`src/rtl/mem_arbiter_if.sv`:
```
// Bundle of the fetch, data and RAM buses that meet at the memory arbiter.
// Latency: none, this file only declares wires.
// Backpressure: iwait/dwait return the wait state to each requester.
interface mem_arbiter_if;
  // instruction fetch side
  logic        iREN;
  logic [31:0] iaddr;
  logic        iwait;
  logic [31:0] iload;
  // data side
  logic        dREN;
  logic        dWEN;
  logic [31:0] daddr;
  logic [31:0] dstore;
  logic        dwait;
  logic [31:0] dload;
  // RAM side
  logic        ramREN;
  logic        ramWEN;
  logic [31:0] ramaddr;
  logic [31:0] ramstore;
  logic [31:0] ramload;
  logic [1:0]  ramstate;

  // arbiter view
  modport slave (
    input  iREN, iaddr, dREN, dWEN, daddr, dstore, ramload, ramstate,
    output iwait, iload, dwait, dload, ramREN, ramWEN, ramaddr, ramstore
  );

  // requester / RAM view
  modport master (
    output iREN, iaddr, dREN, dWEN, daddr, dstore, ramload, ramstate,
    input  iwait, iload, dwait, dload, ramREN, ramWEN, ramaddr, ramstore
  );
endinterface

```
`src/rtl/mem_arbiter.sv`:
```
// Shares one RAM port between instruction fetch and data, data first with a starvation cap.
// Latency: 1 arbitration cycle plus RAM wait states; one IDLE bubble after each completion.
// Backpressure: grant held while ramstate != ACCESS; requester sees iwait/dwait high until done.
module mem_arbiter #(
  parameter int STARVE_MAX = 4
) (
  input  logic          CLK,
  input  logic          nRST,
  mem_arbiter_if.slave  bus
);

  typedef enum logic [1:0] {IDLE, IGRANT, DGRANT} state_t;

  localparam int             CW         = $clog2(STARVE_MAX + 1);
  localparam logic [CW-1:0]  DMAX       = CW'(STARVE_MAX);
  localparam logic [1:0]     RAM_ACCESS = 2'd2;

  state_t        state, next_state;
  logic [CW-1:0] dcnt, dcnt_next;

  logic        dreq;
  logic        access;
  logic        icomp;
  logic        dcomp;
  logic        ram_ren;
  logic        ram_wen;
  logic [31:0] ram_addr;
  logic [31:0] ram_store;
  logic        i_wait;
  logic        d_wait;

  assign dreq   = bus.dREN | bus.dWEN;
  assign access = (bus.ramstate == RAM_ACCESS);
  // a completion only counts while the request is still live; otherwise it is an abort
  assign icomp  = (state == IGRANT) && access && bus.iREN;
  assign dcomp  = (state == DGRANT) && access && dreq;

  // state and starvation counter registers; reset forces IDLE at once
  always_ff @(posedge CLK or negedge nRST) begin
    if (!nRST) begin
      state <= IDLE;
      dcnt  <= '0;
    end else begin
      state <= next_state;
      dcnt  <= dcnt_next;
    end
  end

  // arbitration, RAM drive and wait outputs; enables track the live request so aborts drop them
  always_comb begin
    next_state = state;
    ram_ren    = 1'b0;
    ram_wen    = 1'b0;
    ram_addr   = '0;
    ram_store  = '0;
    i_wait     = 1'b1;
    d_wait     = 1'b1;
    case (state)
      IDLE: begin
        if (dreq && bus.iREN && (dcnt == DMAX)) next_state = IGRANT;
        else if (dreq)                          next_state = DGRANT;
        else if (bus.iREN)                      next_state = IGRANT;
      end
      IGRANT: begin
        ram_ren  = bus.iREN;
        ram_addr = bus.iaddr;
        if (access) i_wait = 1'b0;
        if (!bus.iREN || access) next_state = IDLE;
      end
      DGRANT: begin
        ram_addr = bus.daddr;
        if (bus.dWEN) begin
          ram_wen   = 1'b1;
          ram_store = bus.dstore;
        end else begin
          ram_ren = bus.dREN;
        end
        if (access) d_wait = 1'b0;
        if (!dreq || access) next_state = IDLE;
      end
      default: next_state = IDLE;
    endcase
  end

  // starvation count: data wins while fetch waits, saturating; fetch or an idle fetch side clears it
  always_comb begin
    dcnt_next = dcnt;
    if (icomp) begin
      dcnt_next = '0;
    end else if (dcomp) begin
      if (!bus.iREN)         dcnt_next = '0;
      else if (dcnt != DMAX) dcnt_next = dcnt + 1'b1;
    end
  end

  assign bus.ramREN   = ram_ren;
  assign bus.ramWEN   = ram_wen;
  assign bus.ramaddr  = ram_addr;
  assign bus.ramstore = ram_store;
  assign bus.iwait    = i_wait;
  assign bus.dwait    = d_wait;
  assign bus.iload    = bus.ramload;
  assign bus.dload    = bus.ramload;

endmodule
```
`src/flat_wrapper.sv`:
```
// flat-port wrapper written by rule: the top's interface ports become plain ports
module mem_arbiter_flat 
#(
  parameter int STARVE_MAX = 4
)
  (CLK, nRST, bus_iREN, bus_iaddr, bus_dREN, bus_dWEN, bus_daddr, bus_dstore, bus_ramload, bus_ramstate, bus_iwait, bus_iload, bus_dwait, bus_dload, bus_ramREN, bus_ramWEN, bus_ramaddr, bus_ramstore);
  mem_arbiter_if bus_i ();
  input  logic CLK;
  input  logic nRST;
  input wire logic [$bits(bus_i.iREN)-1:0] bus_iREN;
  input wire logic [$bits(bus_i.iaddr)-1:0] bus_iaddr;
  input wire logic [$bits(bus_i.dREN)-1:0] bus_dREN;
  input wire logic [$bits(bus_i.dWEN)-1:0] bus_dWEN;
  input wire logic [$bits(bus_i.daddr)-1:0] bus_daddr;
  input wire logic [$bits(bus_i.dstore)-1:0] bus_dstore;
  input wire logic [$bits(bus_i.ramload)-1:0] bus_ramload;
  input wire logic [$bits(bus_i.ramstate)-1:0] bus_ramstate;
  output wire logic [$bits(bus_i.iwait)-1:0] bus_iwait;
  output wire logic [$bits(bus_i.iload)-1:0] bus_iload;
  output wire logic [$bits(bus_i.dwait)-1:0] bus_dwait;
  output wire logic [$bits(bus_i.dload)-1:0] bus_dload;
  output wire logic [$bits(bus_i.ramREN)-1:0] bus_ramREN;
  output wire logic [$bits(bus_i.ramWEN)-1:0] bus_ramWEN;
  output wire logic [$bits(bus_i.ramaddr)-1:0] bus_ramaddr;
  output wire logic [$bits(bus_i.ramstore)-1:0] bus_ramstore;
  assign bus_i.iREN = bus_iREN;
  assign bus_i.iaddr = bus_iaddr;
  assign bus_i.dREN = bus_dREN;
  assign bus_i.dWEN = bus_dWEN;
  assign bus_i.daddr = bus_daddr;
  assign bus_i.dstore = bus_dstore;
  assign bus_i.ramload = bus_ramload;
  assign bus_i.ramstate = bus_ramstate;
  assign bus_iwait = bus_i.iwait;
  assign bus_iload = bus_i.iload;
  assign bus_dwait = bus_i.dwait;
  assign bus_dload = bus_i.dload;
  assign bus_ramREN = bus_i.ramREN;
  assign bus_ramWEN = bus_i.ramWEN;
  assign bus_ramaddr = bus_i.ramaddr;
  assign bus_ramstore = bus_i.ramstore;
  mem_arbiter #(.STARVE_MAX(STARVE_MAX)) u_core (.CLK(CLK), .nRST(nRST), .bus(bus_i));
endmodule
```
`config.mk`:
```
export PLATFORM = asap7
export DESIGN_NAME = mem_arbiter_flat
export DESIGN_NICKNAME = d
export VERILOG_FILES = /design/src/rtl/mem_arbiter_if.sv /design/src/rtl/mem_arbiter.sv /design/src/flat_wrapper.sv
export SDC_FILE = /design/constraint.sdc
export NUM_CORES = 1
export LEC_CHECK = 0
export BUFFER_PORTS_ARGS = -buffer_cell BUFx4_ASAP7_75t_R
export CAP_MARGIN = 20
export CORE_MARGIN = 1.5
export CORE_UTILIZATION = 29
export CORNER = BC
export DETAILED_ROUTE_END_ITERATION = 6
export GPL_ROUTABILITY_DRIVEN = 0
export PLACE_DENSITY = 0.93
export SLEW_MARGIN = 15
export SYNTH_ARGS = -nofsm -noshare
export SYNTH_HDL_FRONTEND = slang
export SYNTH_SLANG_ARGS = --single-unit
```
`constraint.sdc`:
```
# times in ps, capacitances in fF
create_clock -name CLK -period 210 [get_ports CLK]
set_input_delay 21 -clock CLK [delete_from_list [all_inputs] [get_ports CLK]]
set_output_delay 21 -clock CLK [all_outputs]
set_load 0.5 [all_outputs]
```
==> impl_metrics.py <==
metrics = {
    "yosys": {
        "synth_area_leaders": "BUFx2 29%, AO22x1 23%, AND2x2 17%, DFFASRHQNx1 10%, INVx1 2.2%",
        "avgSynthCellArea_sq_um": 0.0983,
        "synthCells": 186,
        "yosysTopAreaCellShare_pct": 29.1,
        "yosysUniqueCellTypes": 25,
        "synth_seq_cells": 5,
        "yosysMostFrequentCell": "BUFx2",
        "yosysSeqAreaShare_pct": 10.4,
        "syn-cell-area_sq_um": 18.3,
        "synth_warnings": 1,
        "ys_top_cells_by_count": "73 x BUFx2, 36 x AND2x2, 32 x AO22x1, 9 x INVx1, 5 x DFFASRHQNx1",
        "synth-main-ff-cell": "DFFASRHQNx1",
        "synth_top_area_cell": "BUFx2",
        "async_flop_share_pct": 100,
    },
    "detailed_routing": {
        "ant_nets": 0,
        "drc": 0,
        "first_iter_violations": 78,
        "wl_microns": 799,
        "first_pass_iters": 2,
        "vias": 2128,
        "avgViaCountPerCell": 6.08,
        "wl_per_cell_microns": 2.28,
    },
    "die": {
        "die_area_sq_um": 120,
        "io_pins": 267,
        "core-area_sq_um": 59.6,
        "rows": 28,
        "die_w_microns": 10.9,
        "die_h_microns": 10.9,
        "initial_core_util_pct": 30.7,
    },
    "outcome": {
        "outcome": "complete, no violations",
    },
    "clock_tree": {
        "clk_pin_slew_ps": 9,
        "clk_latency_ps": 26,
        "htreeDepth": 1,
        "numCtsBuffers": 3,
        "cts_tree": "done",
        "cts_buffer_depth": 2,
        "cts_sinks": 5,
        "cts_root_buf": "BUFx2",
    },
    "setup_path": {
        "path_buf_inv": 3,
        "critPathLaunchType": "flop",
        "crit_type": "flop to output pin",
        "slowest_delay_ps": 52,
        "crit_chain": "INVx2, AND3x1, BUFx6f, AND2x2, BUFx4",
        "cp_top_family": "buffers and inverters",
        "reg2reg_slack_ps": 48,
        "cp.arrival_ps": 185,
        "end_kind": "output pin",
        "critPathMaxFanout": 33,
        "slowest_stage": "DFFASRHQNx1",
        "worstPathRequired_ps": 189,
    },
    "pwr": {
        "p_leak_nw": 21.7,
        "peakVddDrop_mv": 3.76,
        "power.density_mw_per_mm2": 21900,
    },
    "grt": {
        "grt_pass1_wl_microns": 1200,
        "grt_pass1_vias": 2138,
        "grt_max_degree": 34,
        "overflow": 0,
        "grt_util_all_layers_pct": 7.77,
    },
    "sta": {
        "clock_skew_ps": 1.01,
        "relSlewSlack_pct": 78.3,
        "slew_violations": 0,
        "tightestPinTransition_ps": 69.5,
        "fmax_mhz": 4850,
        "post-route-period-util_pct": 98.2,
        "worst_slack_ps": 3.81,
        "rsz0062_at_grt": "no",
        "hold_violations": 0,
        "setup_violations": 0,
        "tns_ps": 0,
        "min_period_ps": 206,
    },
    "final_layout": {
        "multi_input_area_sq_um": 10.5,
        "drive_gt1_share_pct": 76.9,
        "fillers": 330,
        "fin_area_sq_um": 32.7,
        "finalNetCount": 430,
        "fin_cells": 350,
        "antenna_cells": 0,
        "final-seq-area_sq_um": 1.90,
        "synthToLayoutAreaGrowth_pct": 79.0,
    },
    "placement": {
        "place.port_buffers": 170,
        "place_ws_ps": 27.1,
        "dpl.hpwl_microns": 703,
        "dp_cells": 343,
        "placed_area_sq_um": 32.1,
    },
    "flow_run": {
        "maxCapViolations": 0,
    },
    "min_path": {
        "hold_path_class": "input port to async pin",
    },
}
## report_power, final
part | leakage [nW] | internal (mW) | switching, mW
clock | 0.174 | 0.0250 | 0.0152
sequential | 0.590 | 0.0595 | 0.0269
combinational | 20.9 | 0.401 | 0.190
total | 21.7 | 0.485 | 0.232
## sequential cells by signal, indices dropped and copies added, names as in the netlist
name	count
u_core.state	2
u_core.dcnt	3
## final cells by class
cell class | instances | share of cell area [%]
inverters | 10 | 1.47
repair buffers | 174 | 54.2
clock buffers | 4 | 0.891
flip-flops and latches | 5 | 5.79
well taps | 56 | 4.99
tie cells | 5 | 0.668
multi-input cells | 96 | 32.0
## cells in the final DEF (no fill, tap or decap)
cell type / netlist / layout
BUFx2: 73 / 5
AO21x1: 1 / 1
DFFASRHQNx1: 5 / 5
AO22x1: 32 / 32
OA31x2: 1 / 1
OA211x2: 1 / 1
AND2x2: 36 / 35
OR5x1: 1 / 1
AND4x2: 1 / 1
BUFx6f: 1 / 1
OR4x2: 1 / 1
AO211x2: 1 / 1
AND5x1: 1 / 1
BUFx3: 0 / 2
AO32x1: 3 / 3
AND3x1: 4 / 4
OR2x2: 2 / 2
OR3x2: 1 / 1
INVx3: 1 / 1
NAND2x1: 2 / 2
AND4x1: 3 / 3
TIEHIx1: 1 / 5
AND2x4: 0 / 1
OR4x1: 1 / 1
OA21x2: 2 / 2
INVx2: 0 / 1
BUFx4: 0 / 170
NOR2x1: 2 / 2
INVx1: 9 / 8
## routing by layer
layer	vias up	share of wire (%)	GRT usage (%)	wire length (microns)
M3	201	39	13.4	312
M4	155	13	3.77	103
M2	928	31	14.3	244
M7	-	0	0	0
M1	788	-	-	-
M6	0	2.1	1.79	17
M5	56	15	6.07	121
## worst register-to-register path: stages, from the launching register on
cell	delay, ps
DFFASRHQNx1	53
BUFx3	21
AND5x1	32
AND4x1	24
AO211x2	18
## final timing paths
check / from / endpoint / depth (start not counted)
min reg2reg: u_core.state[1] / u_core.state[0] / 1
min in group CLK: bus_iREN / u_core.dcnt[1] / 3
min: nRST / u_core.dcnt[0] / 2
max reg2reg: u_core.state[0] / u_core.dcnt[1] / 4
max in group asynchronous: nRST / u_core.state[1] / 2
max: u_core.state[1] / bus_ramstore[18] / 5
## cell families (layout without fill, tap and decap cells)
group,count (synthesis),after routing,synth area share [%]
buf+inv,84,188,32.5
compound gates,41,41,29.6
flops,5,5,10.4
other cells,1,5,0.239
simple gates,55,55,27.4
## per-stage QoR
step                hold slack [ps]  power (mW)  util [%]
floorplan                      4.10       0.386         -
global placement               22.4       0.663      53.9
detailed placement             22.8       0.671      53.9
CTS                            2.96       0.724      54.9
global route                   2.66       0.750      54.9
finish                         3.06       0.717      54.9
## what timing repair did
item                                   CTS  global route
pin swaps                                0             0
gates resized for setup                  1             1
hold buffers                             1             0
setup buffers                            2             0
setup endpoints to repair               28            32
endpoints found under the hold margin    5             0
No activity file was read; power rests on OpenSTA's default activity.
